===== src/rtl/axi_pkg.sv =====
`default_nettype none
// ============================================================================
// Module      : axi_pkg
// Description : Shared AXI3 read/write-side definitions. It holds the burst
//               and response encodings, the responder FSM state type, the AR
//               field widths, and the AR request legality check.
// Revision    : 1.0 - initial release
// ============================================================================
package axi_pkg;

    localparam int LEN_W   = 4;
    localparam int SIZE_W  = 2;
    localparam int LOCK_W  = 2;
    localparam int CACHE_W = 4;
    localparam int PROT_W  = 3;

    localparam logic [1:0] BURST_FIXED = 2'b00;
    localparam logic [1:0] BURST_INCR  = 2'b01;
    localparam logic [1:0] BURST_WRAP  = 2'b10;

    localparam logic [1:0] RESP_OKAY   = 2'b00;
    localparam logic [1:0] RESP_SLVERR = 2'b10;

    typedef enum logic [1:0] {
        ST_IDLE = 2'd0,
        ST_READ = 2'd1,
        ST_DATA = 2'd2
    } rd_state_e;

    // A request is answered with SLVERR when it uses the reserved burst type,
    // asks for a beat wider than the bus, or is a WRAP with an illegal length.
    function automatic logic ar_is_err(input logic [1:0]        burst,
                                       input logic [SIZE_W-1:0] size,
                                       input logic [LEN_W-1:0]  len,
                                       input int unsigned       bus_bytes);
        logic bad_wrap;
        bad_wrap = (burst == BURST_WRAP) &&
                   !((len == 4'd1) || (len == 4'd3) || (len == 4'd7) || (len == 4'd15));
        return (burst == 2'b11) || ((32'd1 << size) > bus_bytes) || bad_wrap;
    endfunction

endpackage
`default_nettype wire


===== src/rtl/axi_burst_addr_gen.sv =====
`default_nettype none
// ============================================================================
// Module      : axi_burst_addr_gen
// Description : Combinational next-beat address for AXI FIXED/INCR/WRAP bursts.
//               This module is shared by the read and write responders.
// Ports       : cur_addr_i  - address of the current beat
//               len_i       - burst length minus one
//               size_i      - log2 of bytes per beat
//               burst_i     - burst type
//               next_addr_o - address of the following beat
// Revision    : 1.0 - initial release
// ============================================================================
module axi_burst_addr_gen
    import axi_pkg::*;
#(
    parameter int ADDR_W = 32
) (
    input  logic [ADDR_W-1:0]  cur_addr_i,
    input  logic [LEN_W-1:0]   len_i,
    input  logic [SIZE_W-1:0]  size_i,
    input  logic [1:0]         burst_i,
    output logic [ADDR_W-1:0]  next_addr_o
);

    logic [ADDR_W-1:0] w_bytes;
    logic [ADDR_W-1:0] w_aligned;
    logic [ADDR_W-1:0] w_wmask;

    assign w_bytes   = ADDR_W'(1) << size_i;
    assign w_aligned = cur_addr_i & ~(w_bytes - ADDR_W'(1));
    // The wrap window is (len+1)*bytes. It is a power of two for every legal WRAP length.
    assign w_wmask   = ((ADDR_W'(len_i) + ADDR_W'(1)) << size_i) - ADDR_W'(1);

    always_comb begin
        next_addr_o = cur_addr_i;
        case (burst_i)
            BURST_FIXED: next_addr_o = cur_addr_i;
            BURST_INCR:  next_addr_o = w_aligned + w_bytes;
            BURST_WRAP:  next_addr_o = (cur_addr_i & ~w_wmask) |
                                       ((cur_addr_i + w_bytes) & w_wmask);
            default:     next_addr_o = cur_addr_i;
        endcase
    end

endmodule
`default_nettype wire


===== src/rtl/axi_rd_responder.sv =====
`default_nettype none
// ============================================================================
// Module      : axi_rd_responder
// Description : AXI3 slave read responder. It accepts AR requests and walks
//               the burst addresses. For each beat it issues one read to a
//               synchronous memory with a latency of one cycle, then returns
//               that beat on the R channel under RREADY backpressure.
//               Each beat takes a READ cycle (memory strobe) followed by a
//               DATA cycle or cycles (rvalid held until the handshake).
// Ports       : clk, rst (async, active-low)
//               AR channel : arvalid_i/arready_o, arid_i, araddr_i, arlen_i,
//                            arsize_i, arburst_i, arlock_i, arcache_i, arprot_i
//               R channel  : rvalid_o/rready_i, rid_o, rdata_o, rresp_o, rlast_o
//               Memory     : mem_rd_en_o, mem_addr_o, mem_rdata_i
// Config      : AXI_RD_AR_BUF_EN - adds a one-entry AR holding register. A
//               request accepted during a burst starts as soon as that burst
//               completes.
// Revision    : 1.0 - initial release
// ============================================================================
module axi_rd_responder
    import axi_pkg::*;
#(
    parameter int TAG_BITS = 2,
    parameter int ADDR_W   = 32,
    parameter int DATA_W   = 32
) (
    input  logic                clk,
    input  logic                rst,
    input  logic                arvalid_i,
    output logic                arready_o,
    input  logic [TAG_BITS-1:0] arid_i,
    input  logic [ADDR_W-1:0]   araddr_i,
    input  logic [LEN_W-1:0]    arlen_i,
    input  logic [SIZE_W-1:0]   arsize_i,
    input  logic [1:0]          arburst_i,
    input  logic [LOCK_W-1:0]   arlock_i,
    input  logic [CACHE_W-1:0]  arcache_i,
    input  logic [PROT_W-1:0]   arprot_i,
    output logic                rvalid_o,
    input  logic                rready_i,
    output logic [TAG_BITS-1:0] rid_o,
    output logic [DATA_W-1:0]   rdata_o,
    output logic [1:0]          rresp_o,
    output logic                rlast_o,
    output logic                mem_rd_en_o,
    output logic [ADDR_W-1:0]   mem_addr_o,
    input  logic [DATA_W-1:0]   mem_rdata_i
);

    localparam int unsigned     BUS_BYTES = DATA_W / 8;
    localparam logic [ADDR_W-1:0] WORD_MASK = ~(ADDR_W'(BUS_BYTES - 1));

    rd_state_e           state_q;
    logic                arready_q, rvalid_q, rlast_q, mem_rd_en_q;
    logic                first_q, err_q;
    logic [TAG_BITS-1:0] rid_q;
    logic [1:0]          rresp_q;
    logic [ADDR_W-1:0]   cur_addr_q, mem_addr_q;
    logic [LEN_W-1:0]    len_q, beat_q;
    logic [SIZE_W-1:0]   size_q;
    logic [1:0]          burst_q;
    logic [DATA_W-1:0]   rdata_q;

    logic                w_ar_hs, w_final, w_start, w_arready_d, w_port_err;
    logic [TAG_BITS-1:0] w_src_id;
    logic [ADDR_W-1:0]   w_src_addr, w_next_addr;
    logic [LEN_W-1:0]    w_src_len;
    logic [SIZE_W-1:0]   w_src_size;
    logic [1:0]          w_src_burst;
    logic                w_src_err;

    // lock/cache/prot carry no meaning for an on-chip memory target.
    logic w_unused;
    assign w_unused = ^{arlock_i, arcache_i, arprot_i};

    assign w_ar_hs    = arvalid_i && arready_q;
    assign w_final    = (state_q == ST_DATA) && rready_i && rlast_q;
    assign w_port_err = ar_is_err(arburst_i, arsize_i, arlen_i, BUS_BYTES);

`ifdef AXI_RD_AR_BUF_EN
    logic                hold_full_q, hold_err_q;
    logic [TAG_BITS-1:0] hold_id_q;
    logic [ADDR_W-1:0]   hold_addr_q;
    logic [LEN_W-1:0]    hold_len_q;
    logic [SIZE_W-1:0]   hold_size_q;
    logic [1:0]          hold_burst_q;
    logic                w_use_hold, w_hold_load, w_hold_full_d;

    // The held request has priority at the end of a burst. A new request
    // that arrives on that same final edge goes straight into the FSM only
    // when the holding register is empty.
    assign w_use_hold    = w_final && hold_full_q;
    assign w_start       = ((state_q == ST_IDLE) && w_ar_hs) ||
                           (w_final && (hold_full_q || w_ar_hs));
    assign w_hold_load   = w_ar_hs && !(w_start && !w_use_hold);
    assign w_hold_full_d = w_hold_load || (hold_full_q && !w_use_hold);
    assign w_arready_d   = !w_hold_full_d;

    assign w_src_id    = w_use_hold ? hold_id_q    : arid_i;
    assign w_src_addr  = w_use_hold ? hold_addr_q  : araddr_i;
    assign w_src_len   = w_use_hold ? hold_len_q   : arlen_i;
    assign w_src_size  = w_use_hold ? hold_size_q  : arsize_i;
    assign w_src_burst = w_use_hold ? hold_burst_q : arburst_i;
    assign w_src_err   = w_use_hold ? hold_err_q   : w_port_err;

    always_ff @(posedge clk or negedge rst) begin
        if (!rst) begin
            hold_full_q  <= 1'b0;
            hold_err_q   <= 1'b0;
            hold_id_q    <= '0;
            hold_addr_q  <= '0;
            hold_len_q   <= '0;
            hold_size_q  <= '0;
            hold_burst_q <= '0;
        end else begin
            hold_full_q <= w_hold_full_d;
            if (w_hold_load) begin
                hold_err_q   <= w_port_err;
                hold_id_q    <= arid_i;
                hold_addr_q  <= araddr_i;
                hold_len_q   <= arlen_i;
                hold_size_q  <= arsize_i;
                hold_burst_q <= arburst_i;
            end
        end
    end
`else
    assign w_start     = (state_q == ST_IDLE) && w_ar_hs;
    assign w_arready_d = w_start ? 1'b0 : (w_final ? 1'b1 : arready_q);

    assign w_src_id    = arid_i;
    assign w_src_addr  = araddr_i;
    assign w_src_len   = arlen_i;
    assign w_src_size  = arsize_i;
    assign w_src_burst = arburst_i;
    assign w_src_err   = w_port_err;
`endif

    axi_burst_addr_gen #(
        .ADDR_W (ADDR_W)
    ) u_addr_gen (
        .cur_addr_i  (cur_addr_q),
        .len_i       (len_q),
        .size_i      (size_q),
        .burst_i     (burst_q),
        .next_addr_o (w_next_addr)
    );

    always_ff @(posedge clk or negedge rst) begin
        if (!rst) begin
            state_q     <= ST_IDLE;
            arready_q   <= 1'b1;
            rvalid_q    <= 1'b0;
            rlast_q     <= 1'b0;
            mem_rd_en_q <= 1'b0;
            first_q     <= 1'b0;
            err_q       <= 1'b0;
            rid_q       <= '0;
            rresp_q     <= RESP_OKAY;
            cur_addr_q  <= '0;
            mem_addr_q  <= '0;
            len_q       <= '0;
            beat_q      <= '0;
            size_q      <= '0;
            burst_q     <= '0;
            rdata_q     <= '0;
        end else begin
            arready_q   <= w_arready_d;
            mem_rd_en_q <= 1'b0;
            first_q     <= 1'b0;
            if (w_start) begin
                state_q     <= ST_READ;
                rid_q       <= w_src_id;
                cur_addr_q  <= w_src_addr;
                len_q       <= w_src_len;
                size_q      <= w_src_size;
                burst_q     <= w_src_burst;
                err_q       <= w_src_err;
                rresp_q     <= w_src_err ? RESP_SLVERR : RESP_OKAY;
                beat_q      <= '0;
                mem_rd_en_q <= !w_src_err;
                mem_addr_q  <= w_src_addr & WORD_MASK;
                rvalid_q    <= 1'b0;
                rlast_q     <= 1'b0;
            end else begin
                case (state_q)
                    ST_IDLE: ;
                    ST_READ: begin
                        state_q  <= ST_DATA;
                        rvalid_q <= 1'b1;
                        rlast_q  <= (beat_q == len_q);
                        first_q  <= 1'b1;
                    end
                    ST_DATA: begin
                        // Memory data is live in the first DATA cycle only. It is
                        // latched here so that a stalled beat stays stable.
                        if (first_q) begin
                            rdata_q <= mem_rdata_i;
                        end
                        if (rready_i) begin
                            rvalid_q <= 1'b0;
                            rlast_q  <= 1'b0;
                            if (rlast_q) begin
                                state_q <= ST_IDLE;
                            end else begin
                                state_q     <= ST_READ;
                                beat_q      <= beat_q + 4'd1;
                                cur_addr_q  <= w_next_addr;
                                mem_rd_en_q <= !err_q;
                                mem_addr_q  <= w_next_addr & WORD_MASK;
                            end
                        end
                    end
                    default: state_q <= ST_IDLE;
                endcase
            end
        end
    end

    assign arready_o   = arready_q;
    assign rvalid_o    = rvalid_q;
    assign rlast_o     = rlast_q;
    assign rid_o       = rid_q;
    assign rresp_o     = rresp_q;
    assign mem_rd_en_o = mem_rd_en_q;
    assign mem_addr_o  = mem_addr_q;
    assign rdata_o     = (rvalid_q && !err_q) ? (first_q ? mem_rdata_i : rdata_q) : '0;

endmodule
`default_nettype wire

===== config.mk =====
export PLATFORM = ihp-sg13g2
export DESIGN_NAME = axi_rd_responder
export DESIGN_NICKNAME = d
export VERILOG_FILES = /design/src/rtl/axi_pkg.sv /design/src/rtl/axi_burst_addr_gen.sv /design/src/rtl/axi_rd_responder.sv
export SDC_FILE = /design/constraint.sdc
export NUM_CORES = 1
export LEC_CHECK = 0
export BUFFER_PORTS_ARGS = -buffer_cell sg13g2_buf_2
export CORE_MARGIN = 20
export CORE_UTILIZATION = 59
export CTS_BUF_LIST = sg13g2_buf_2 sg13g2_buf_4 sg13g2_buf_8
export CTS_CLUSTER_DIAMETER = 150
export CTS_CLUSTER_SIZE = 5
export DETAILED_ROUTE_END_ITERATION = 10
export PLACE_DENSITY = 0.89
export SLEW_MARGIN = 10
export SYNTH_ARGS = -nofsm -noshare
export SYNTH_HDL_FRONTEND = slang
export SYNTH_SLANG_ARGS = --single-unit

===== constraint.sdc =====
create_clock -name clk -period 3.2 [get_ports clk]
set_clock_uncertainty 0.05 [all_clocks]
set_input_delay 0.16 -clock clk [delete_from_list [all_inputs] [get_ports clk]]
set_output_delay 0.16 -clock clk [all_outputs]
set_load 0.01 [all_outputs]

# After elaboration in Yosys (flattened, before gate mapping)
# Cells that the tools add are included.
# W data, S select, Z words.
# word_totals
in_bits	87
wordCells	106
output_inout_bits	72
regBits	120
# classes
n_eq_ne	14
reduce_logical	25
shifts	3
n_addsub	6
magnitude_cmp	1
bitwise_logic	7
mux	33
# ops
cell	count
$mux W32	10
$and A32 B32 Y32	3
$add A32 B32 Y32	2
$not A32 Y32	2
$pmux W32 S2	1
$shl A1 B2 Y32 const A	2
$sub A32 B1 Y32 const B	2
$gt A32 B3 Y1 const B	1
$or A32 B32 Y32	1
$shl A32 B2 Y32	1
$mux W4	4
$mux W1	12
$eq A2 B2 Y1 const B	4
$logic_and A1 B1 Y1	6
$mux W2	3
$pmux W2 S3	1
$reduce_and A2 Y1	3
$reduce_bool A2 Y1	3
$reduce_bool A3 Y1	2
$add A4 B1 Y5 const B	1
$logic_or A1 B1 Y1	5
$add A4 B1 Y4 const B	1
$eq A2 B1 Y1 const B	2
$eq A4 B1 Y1 const B	1
13 further kinds	16

# Depth between registers and ports, before layout
# Gate-level depths: netlist of the first run.
# depth
word_depth	11
depth_mapped	9
ltp_nobuf	6

# Cells and area by module
# A second synthesis of the first run with hierarchy kept.
# hier_totals
cells_unflattened	555
area_unflattened_um2	9875.7
# modules_own_cells
module	area_per_inst_um2	n_inst	cells_each	seq_area_each_um2
axi_rd_responder	8181.0	1	401	4213.0
axi_burst_addr_gen	1694.6	1	154	0.0

# Worst setup path after synthesis of the first run
# No wires, ideal clock.
# synth_timing
path_kind	register to register
startpoint	register cur_addr_q[2]
endpoint	register cur_addr_q[30]
required_ps	3031
path_slack_ps	1847
setup_time_ps	119
period_less_slack_ps	1353
arrival_ps	1184
n_path_buf	3
path_stages_with_launch	10
path_cell_list	dfrbpq_1 > buf_8 > o21ai_1 > a221oi_1 > buf_2 > and3_1 > buf_8 > nand4_1 > or4_1 > nand3_1
# synth_via
elab_chain_cells	8
word_cells_on_any_way	10
classes_between	add/sub: 2; mux: 5; bitwise: 3
# synth_lines
element	line	text
start: declaration	axi_rd_responder.sv:58	logic [ADDR_W-1:0] cur_addr_q, mem_addr_q;
start signal: assignment	axi_rd_responder.sv:174	cur_addr_q <= w_src_addr;
start signal: assignment	axi_rd_responder.sv:208	cur_addr_q <= w_next_addr;
$add A32 B32 Y32	axi_burst_addr_gen.sv:40	((cur_addr_i + w_bytes) & w_wmask);
$and A32 B32 Y32	axi_burst_addr_gen.sv:40	
$or A32 B32 Y32	axi_burst_addr_gen.sv:39	BURST_WRAP: next_addr_o = (cur_addr_i & ~w_wmask) |
$pmux W32 S2 (*)	axi_burst_addr_gen.sv:36	case (burst_i)
$mux W32 (*)	axi_rd_responder.sv:203	if (rlast_q) begin
$mux W32 (*)	axi_rd_responder.sv:200	if (rready_i) begin
$mux W32 (*)	axi_rd_responder.sv:186	case (state_q)
$mux W32 (*)	axi_rd_responder.sv:171	if (w_start) begin
# Mark *: on every way between the ends. The rest lies on a longest branch, timed or not. The select of a mux whose other input is x is not followed.
# A chain may end at the register's enable or synchronous reset.

# Final worst setup path of the first run
# layout_timing
startpoint	register first_q
endpoint	output port rdata_o[1]
# layout_via
elab_chain_cells	2
# layout_lines
element	line	text
start: declaration	axi_rd_responder.sv:55	logic first_q, err_q;
start signal: assignment	axi_rd_responder.sv:156	first_q <= 1'b0;
start signal: assignment	axi_rd_responder.sv:170	first_q <= 1'b0;
start signal: assignment	axi_rd_responder.sv:192	first_q <= 1'b1;
$mux W32	-	
$mux W32	axi_rd_responder.sv:227	assign rdata_o = (rvalid_q && !err_q) ? (first_q ? mem_rdata_i : rdata_q) : '0;
end: declaration	axi_rd_responder.sv:42	output logic [DATA_W-1:0] rdata_o,
# Every way passes these cells.

==> flow_summary.ini, run 1 <==
[run_status]
status = finished with violations
violations = max-fanout violations

[routing]
ant_nets = 0
drt_iter0_markers = 350
drtPass1Iterations = 5
drc_errors = 0
dr_wl_metal4_um = 1400
via_per_inst = 6.24
dr_total_vias = 5081
metal3_length_um = 9630
wl_per_cell_um = 28.3
wl_um = 23000
metal2_length_um = 12000

[critical_path]
cp.required_ps = 2990
r2r_end = cur_addr_q[30]
rrSetupSlack_ps = 1410
r2r_start = size_q[1]
path_cells = buf_1 > buf_1 > buf_1 > buf_1 > buf_1 > nand2b_1 > a21oi_1 > buf_2
cp_top_family = buffers and inverters
cp.arrival_ps = 1720
crit_fanout = 8
crit_buf_inv = 6
worstSetupPathType = flip-flop to output pin
startpoint_type = flip-flop
cp-end-kind = output pin
cpMostUsedCell = buf_1
r2r_cells = 6
cpPeakStageDelay_ps = 250
slowest_stage = dfrbpq_1

[global_route]
grt_overflow_total = 0
grt-busiest-layer = Metal2
antenna_found_initial = 0
grt_pass1_vias = 5004
metal3_usage = 0.159
grt_max_degree = 17
track_usage = 0.112
grtUsagemetal4 = 0.00757
grt_pass1_wl_um = 34500
use_metal2 = 0.296

[layout]
nNetsFinal = 893
synthToLayoutAreaGrowth_pct = 28.6
final_cells = 814
diodes = 0
layout-drive-gt1-share = 0.204

[worst_hold_path]
min-delay-path-class = input port to flip-flop
hold_path_startpoint = araddr_i[26]
min_path_cells = 4
holdPathEnd = cur_addr_q[26]

[logic_synthesis]
synth-seq-area-share = 0.454
ys_seq_elements = 86
netlist_area_um2 = 9280
synthCells = 597
synth_xor_area_frac = 0.0360
yosysWarnings = 1
syn_area_per_cell_um2 = 15.5
synth_comb_area_leader = simple AND/OR/NAND/NOR gates
muxShareOfSynthArea = 0.0900
synth-compound-area-share = 0.112
synth.distinct_cells = 32
yosys.area_share.simple = 0.223

[floorplanning]
nWellTaps = 0
ios = 159
die_y_um = 165
die-area_um2 = 27400
rows = 32
coreArea_um2 = 15100
initial_core_util = 0.615
die_x_um = 165

[place]
io_buffers = 146
dpl_worst_slack_ps = 1470
routabilityCongestion = 0.548
dp_cells = 715
dp_hpwl_um = 16000

[timing]
setup_viol = 0
timing.final.crit_share = 0.603
drv_fanout = 1
fin_ws_ps = 1270
rsz0062_at_grt = false
tightest_slew_ps = 409
whs_ps = 29.8
hold_viol = 0
clock.fmax_mhz = 519
fin_crit_ps = 1930
slew_headroom = 0.837
maxSlewViolCount = 0
tns_ps = 0

[clock_network]
cts-resized-gates = 0
path_clk_slew_ps = 40
htreeDepth = 4
cts_buffers = 17
clock_path_buffers = 2
clockRootBuffer = buf_4
cts_tree = built
cts.sinks = 86
post-cts-setup-buffers = 0
cts_hold_buf = 72
clk_latency_ps = 340

[power]
pwr_density_cell_nw_per_um2 = 367
power.ir.vdd_worst_v = 0.00511
power_leakage_nw = 304

[flow_run]
maxCapViolCount = 0
-- power breakdown --
part           total, W  switching (W)  internal (W)
logic           0.00132       0.000657      0.000663
registers       0.00240       0.000314       0.00209
clock network  0.000664       0.000278      0.000387
total           0.00438        0.00125       0.00314
-- per-layer routing --
metal,vias to the layer above,share of wire
Metal5,-,0.00017
Metal1,2495,-
Metal4,2,0.061
Metal3,241,0.42
Metal2,2343,0.52
-- registers in the layout (all words and copies together), names as in the netlist, 2 cells and up --
name and cells:
cur_addr_q 31, size_q 2, burst_q 2, len_q 4, beat_q 4, rdata_q 32, state_q 2, rid_o 2
-- through the flow --
step	util	total power, W	area, um2
6_report	0.791	0.00438	11900
2_1_floorplan	-	0.00320	9290
3_5_place_dp	0.683	0.00363	10300
4_1_cts	0.791	0.00436	11900
3_3_place_gp	0.683	0.00356	10300
5_1_grt	0.791	0.00459	11900
-- cell type report --
cell class	count	area [um2]
Sequential cell	86	4210
Inverter	21	127
Multi-Input combinational cell	410	4270
Timing Repair Buffer	267	2860
Clock inverter	10	54.4
Clock buffer	17	392
Fill cell	558	3160
Tie cell	3	21.8
-- worst reg2reg max path, delay by kind of cell, from the launching register on --
kind,cells,stage delay [ps]
compound gates,2,520
flops,1,310
simple gates,4,780
-- kinds of logic after synthesis --
family | Yosys count
xor+xnor | 23
mux | 46
other cells | 1
flops | 86
simple gates | 233
buf+inv | 100
compound gates | 108
-- how the worst max path moves through the flow --
| stage | from | to | slack (ps) | cells past startpoint |
|---|---|---|---|---|
| after floorplan | cur_addr_q[2] | cur_addr_q[30] | 1850 | 9 |
| after global placement | size_q[1] | cur_addr_q[30] | 1530 | 6 |
| after detailed placement | size_q[1] | cur_addr_q[30] | 1470 | 6 |
| after CTS | first_q | rdata_o[3] | 1340 | 8 |
| after global routing | first_q | rdata_o[7] | 1090 | 8 |
| final | first_q | rdata_o[1] | 1270 | 8 |
-- Yosys cell counts --
| cell | count | share of area |
|---|---|---|
| a221oi_1 | 3 | 0.0047 |
| or2_1 | 2 | 0.0020 |
| o21ai_1 | 33 | 0.032 |
| nand2_1 | 70 | 0.055 |
| nor2_1 | 29 | 0.023 |
| a21o_1 | 4 | 0.0055 |
| tielo | 1 | 0.00078 |
| nor3_1 | 13 | 0.013 |
| nor4_1 | 4 | 0.0047 |
| nor3_2 | 2 | 0.0035 |
| xnor2_1 | 15 | 0.023 |
| nand3b_1 | 7 | 0.0096 |
| nand4_1 | 12 | 0.014 |
| buf_4 | 6 | 0.0094 |
| nand3_1 | 26 | 0.025 |
| inv_8 | 1 | 0.0020 |
| xor2_1 | 8 | 0.013 |
| and3_1 | 7 | 0.0096 |
| nand2b_1 | 42 | 0.041 |
| buf_1 | 66 | 0.052 |
| inv_1 | 20 | 0.012 |
| nor2b_1 | 6 | 0.0059 |
| and2_1 | 5 | 0.0049 |
| a22oi_1 | 15 | 0.018 |
| or4_1 | 1 | 0.0016 |
| and4_1 | 4 | 0.0063 |
| buf_8 | 2 | 0.0051 |
| dfrbpq_1 | 86 | 0.45 |
| mux2_1 | 46 | 0.090 |
| a21oi_1 | 53 | 0.052 |
| or3_1 | 3 | 0.0041 |
| buf_2 | 5 | 0.0049 |
-- placed cells by master (no fill, tap or decap), types with 26 or more instances in the layout --
cell and count:
buf_1 49, buf_2 146, mux2_1 46, nor2_1 29, dfrbpq_1 86, nand2b_1 42, nand2_1 70, nand3_1 26
inv_1 30, o21ai_1 33, dlygate4sd3_1 72, a21oi_1 53
(Power assumes the default switching activity.)
==> run 2, diff against run 1 <==
ABC_AREA = 1   (was not set)
CORE_UTILIZATION = 50   (was 59)
PLACE_DENSITY = 0.8   (was 0.89)
clock period = 1.69 ns   (was 3.2 ns; I/O delays follow)
==> flow_summary.ini, run 2 <==
[timing]
slew_headroom = 0.904
maxSlewViolCount = 0
rsz0062_at_grt = true
tightest_slew_ps = 240
tns_ps = 0
drv_fanout = 1
timing.final.crit_share = 0.995
clock.fmax_mhz = 595
setup_viol = 0
fin_crit_ps = 1680
hold_viol = 0

[worst_hold_path]
hold_path_startpoint = araddr_i[3]
min-delay-path-class = input port to flip-flop

[routing]
drtPass1Iterations = 4
drc_errors = 0
metal3_length_um = 9920
dr_total_vias = 5525
dr_wl_metal4_um = 680
drt_iter0_markers = 280
wl_per_cell_um = 21.9
wl_um = 22200
ant_nets = 0
metal2_length_um = 11500
via_per_inst = 5.44

[clock_network]
htreeDepth = 4
clock_path_buffers = 2
path_clk_slew_ps = 40
cts_tree = built
clk_latency_ps = 330
cts_buffers = 17
clockRootBuffer = buf_4
cts.sinks = 86

[logic_synthesis]
synth.distinct_cells = 33
yosysTopAreaCell = dfrbpq_1
synth_commonest_cells = nand2_1 (152), o21ai_1 (109), inv_1 (93)
netlist_top_cells_area = dfrbpq_1 (44%), nand2_1 (11%), o21ai_1 (10%), inv_1 (5.3%), buf_1 (4.6%)
synthCells = 735
synth_ff_type = dfrbpq_1
synth_most_common_cell = nand2_1
yosys.area.top_type_share = 0.439
netlist_area_um2 = 9590
yosysWarnings = 1
synth-seq-area-share = 0.439
syn_area_per_cell_um2 = 13.1
ys_seq_elements = 86

[critical_path]
crit_buf_inv = 3
cpPeakStageDelay_ps = 220
path_cells = nor2_2 > nor3_2 > nand2_2 > o21ai_1 > and2_2 > nand3_1 > nor2_2 > buf_1 > inv_2 > nor2_2 > nand2_2 > buf_1 > nand3_1 > nand2_1
critPathLaunch = size_q[0]
r2r_start = size_q[0]
worstSetupPathType = flip-flop to flip-flop
startpoint_type = flip-flop
cpMostUsedCell = nor2_2
slowest_stage = dfrbpq_2
cp.required_ps = 1850
cp.arrival_ps = 1850
cp_top_family = simple AND/OR/NAND/NOR gates
crit_fanout = 4
cp-end-kind = flip-flop

[place]
routabilityCongestion = 0.555
dp_hpwl_um = 16100
dp_cells = 886
io_buffers = 146

[floorplanning]
die_y_um = 179
die_x_um = 179
nWellTaps = 0
initial_core_util = 0.525
ios = 159
coreArea_um2 = 18300
rows = 35
die-area_um2 = 31900

[global_route]
grt_pass1_wl_um = 33300
grt_max_degree = 17
grt_pass1_vias = 5341
antenna_found_initial = 0
track_usage = 0.0914
grt_overflow_total = 0

[layout]
layout_common_cells = nand2_1 (151), buf_2 (150), o21ai_1 (109)
final_common_cell = nand2_1
final_cells = 1015
regMostFlops = rdata_q
largest_reg_flops = 32
synthToLayoutAreaGrowth_pct = 33.4
nNetsFinal = 1094
regArea_um2 = 4220
layout-drive-gt1-share = 0.205
n_fill_cell = 879
multi_input_area_um2 = 4290
reg_top3 = rdata_q (32), cur_addr_q (31)
diodes = 0

[power]
pwr_density_cell_nw_per_um2 = 674
power.ir.vdd_worst_v = 0.0134
power_leakage_nw = 437

[flow_run]
maxCapViolCount = 0

[run_status]
status = finished with violations
violations = max-fanout violations
==> run 2: kinds of logic (layout without fill, tap and decap cells) <==
family          count (synthesis)  in the layout  synth area share
simple gates                  313            313             0.272
flops                          86             86             0.439
other cells                     1              3          0.000756
mux                             2              2           0.00378
xor+xnor                       11             11            0.0166
compound gates                157            157             0.151
buf+inv                       165            443             0.116
==> run 2: routing by layer <==
metal / up-vias / part of all wire / GRT usage
Metal4: 7 / 0.031 / 0.00200
Metal5: - / 0.0028 / 0
Metal3: 126 / 0.45 / 0.145
Metal1: 2933 / - / -
Metal2: 2459 / 0.52 / 0.228
==> run 2: timing repair <==
action	4_1_cts	5_1_grt
pin swaps	0	14
hold buffers	74	0
resized for setup	1	12
setup endpoints to repair	1	25
hold endpoints to repair	81	0
setup buffers	0	28
==> run 2: path summary, 6_finish.rpt <==
| path | endpoint | slack [ps] | cells after the start |
|---|---|---|---|
| max | cur_addr_q[26] | 8 | 14 |
| min | cur_addr_q[3] | 20 | 4 |
| max reg2reg | cur_addr_q[26] | 8 | 14 |
| min reg2reg | cur_addr_q[1] | 240 | 2 |
| max in group asynchronous | burst_q[0] | 720 | 4 |
| min in group asynchronous | cur_addr_q[23] | 310 | 2 |
==> run 2: report_power, final <==
| part | switching, W | internal, W | total [W] |
|---|---|---|---|
| combinational | 0.00177 | 0.00139 | 0.00316 |
| sequential | 0.000369 | 0.00384 | 0.00421 |
| clock | 0.000522 | 0.000731 | 0.00125 |
| total | 0.00266 | 0.00596 | 0.00862 |
==> run 2: layout make-up <==
class | instances | share of cell area
Multi-Input combinational cell | 483 | 0.335
Clock inverter | 10 | 0.00425
Inverter | 98 | 0.0432
Tie cell | 3 | 0.00170
Timing Repair Buffer | 318 | 0.255
Sequential cell | 86 | 0.330
Clock buffer | 17 | 0.0306
==> run 2: per-stage QoR <==
step           utilization  hold slack [ps]  power [W]  worst slack (ps)  area, um2
3_3_place_gp         0.595              198    0.00705              68.1      10900
2_1_floorplan            -              116    0.00629               152       9610
5_1_grt              0.700             9.62    0.00915              -116      12800
3_5_place_dp         0.595              203    0.00713              4.34      10900
4_1_cts              0.686             1.90    0.00851              17.6      12500
6_report             0.700             24.9    0.00862              8.42      12800
==> run 2: worst reg2reg max path, stage delays in order (launching register included) <==
cell      delay, ps
dfrbpq_2        220
nor2_2           50
nor3_2          160
nand2_2         100
o21ai_1         160
and2_2          170
nand3_1         120
nor2_2          110
buf_1            90
inv_2            30
nor2_2           70
nand2_2          60
buf_1            70
nand3_1          50
nand2_1          50
==> run 3, diff against run 2 <==
ABC_AREA = not set   (was 1)
==> flow_summary.ini, run 3 (same netlist as run 1, synthesis figures left out) <==
[run_status]
status = finished with violations
violations = max-fanout violations

[power]
pwr_density_cell_nw_per_um2 = 682
power_w = 0.00828
power_leakage_nw = 460
power.ir.vdd_worst_v = 0.00847

[clock_network]
htreeDepth = 4
cts.sinks = 86
clk_latency_ps = 330
path_clk_slew_ps = 40
clock_path_buffers = 2
cts_tree = built
cts_buffers = 17
clockRootBuffer = buf_4

[routing]
drt_iter0_markers = 313
wl_um = 22200
wl_per_cell_um = 26.6
via_per_inst = 6.06
dr_total_vias = 5056
drtPass1Iterations = 5
ant_nets = 0
drc_errors = 0

[critical_path]
startpoint_type = flip-flop
crit_fanout = 6
cp-end-kind = flip-flop
cp.required_ps = 1850
worstSetupPathType = flip-flop to flip-flop
r2r_cells = 7
cp.arrival_ps = 1730

[layout]
layout_common_cells = buf_2 (154), dfrbpq_1 (85), dlygate4sd3_1 (77)
largest_reg_flops = 32
final_common_cell = buf_2
nNetsFinal = 913
diodes = 0
stdcell_area_um2 = 12200
reg_top3 = rdata_q (32), cur_addr_q (31)
synthToLayoutAreaGrowth_pct = 31.0
final_cells = 834
regMostFlops = rdata_q
layout-drive-gt1-share = 0.211

[floorplanning]
initial_core_util = 0.516
ios = 159
coreArea_um2 = 18000
rows = 35
die_y_um = 176
die_x_um = 176
nWellTaps = 0
die-area_um2 = 31100

[worst_hold_path]
min-delay-path-class = input port to flip-flop
min_path_cells = 4

[global_route]
track_usage = 0.0945
grt_max_degree = 17
antenna_found_initial = 0
grt_overflow_total = 0
grt_pass1_vias = 4918
grt_pass1_wl_um = 33600

[timing]
slew_headroom = 0.866
tns_ps = 0
setup_viol = 0
maxSlewViolCount = 0
rsz0062_at_grt = false
tightest_slew_ps = 336
whs_ps = 239
timing.final.crit_share = 0.924
hold_viol = 0
drv_fanout = 1
clock.fmax_mhz = 640
fin_crit_ps = 1560

[place]
dp_cells = 726
routabilityCongestion = 0.563
dpl_cell_area_um2 = 10400
io_buffers = 146
dp_hpwl_um = 16400

[flow_run]
maxCapViolCount = 0
run 3: cell count changes in the layout (fill, tap and decap cells not counted), sizes merged, moves of 12 or more:
| cell | before | now |
|---|---|---|
| mux2 | 2 | 46 |
| nand2 | 158 | 70 |
| inv | 108 | 31 |
| nor2b | 36 | 6 |
| a21oi | 41 | 53 |
| buf | 261 | 227 |
| o21ai | 109 | 33 |
| nand2b | 18 | 42 |
| nand3 | 48 | 26 |
| a22oi | 3 | 15 |
run 3: report_power, final:
| group | internal, W | total, W | switching (W) |
|---|---|---|---|
| Combinational | 0.00128 | 0.00252 | 0.00124 |
| Sequential | 0.00395 | 0.00451 | 0.000555 |
| Clock | 0.000731 | 0.00126 | 0.000524 |
| Total | 0.00596 | 0.00828 | 0.00232 |
run 3: final timing paths:
kind / startpoint / endpoint / slack (ps)
min in group asynchronous: rst / cur_addr_q[14] / 290
min: araddr_i[15] / cur_addr_q[15] / 240
max: size_q[1] / cur_addr_q[30] / 130
min reg2reg: rid_o[0] / rid_o[0] / 270
max in group asynchronous: rst / len_q[2] / 810
max reg2reg: size_q[1] / cur_addr_q[30] / 130
run 3: layout make-up:
type	instances	area [um2]
fillers	848	5820
clock inverters	10	54.4
repair buffers	287	3070
multi-input cells	410	4270
tie cells	3	21.8
flip-flops and latches	86	4210
inverters	21	127
clock buffers	17	392
run 3: critical path, stage by stage (launching register included):
cell	delay, ps
dfrbpq_1	280
o21ai_1	130
a221oi_1	160
buf_2	130
and3_1	190
nand4_1	230
or4_1	210
nand3_1	50
run 3: timing repair:
action	CTS	global route
resized for setup	0	3
endpoints found under the hold margin	82	0
endpoints found under the setup margin	0	9
setup buffers	0	4
hold buffers	77	0
run 3: routing by layer:
layer	global-route usage	wire, um	vias to the layer above	part of all wire
Metal5	0	0	-	0
Metal4	0.00220	984	0	0.044
Metal3	0.142	9650	198	0.44
Metal2	0.246	11500	2321	0.52
Metal1	-	-	2537	-
run 3: stage by stage:
| step | setup slack, ps | util |
|---|---|---|
| 5_1_grt | 35.6 | 0.676 |
| 3_5_place_dp | 50.9 | 0.579 |
| 2_1_floorplan | 337 | - |
| 3_3_place_gp | 117 | 0.579 |
| 4_1_cts | 43.6 | 0.674 |
| 6_report | 128 | 0.676 |
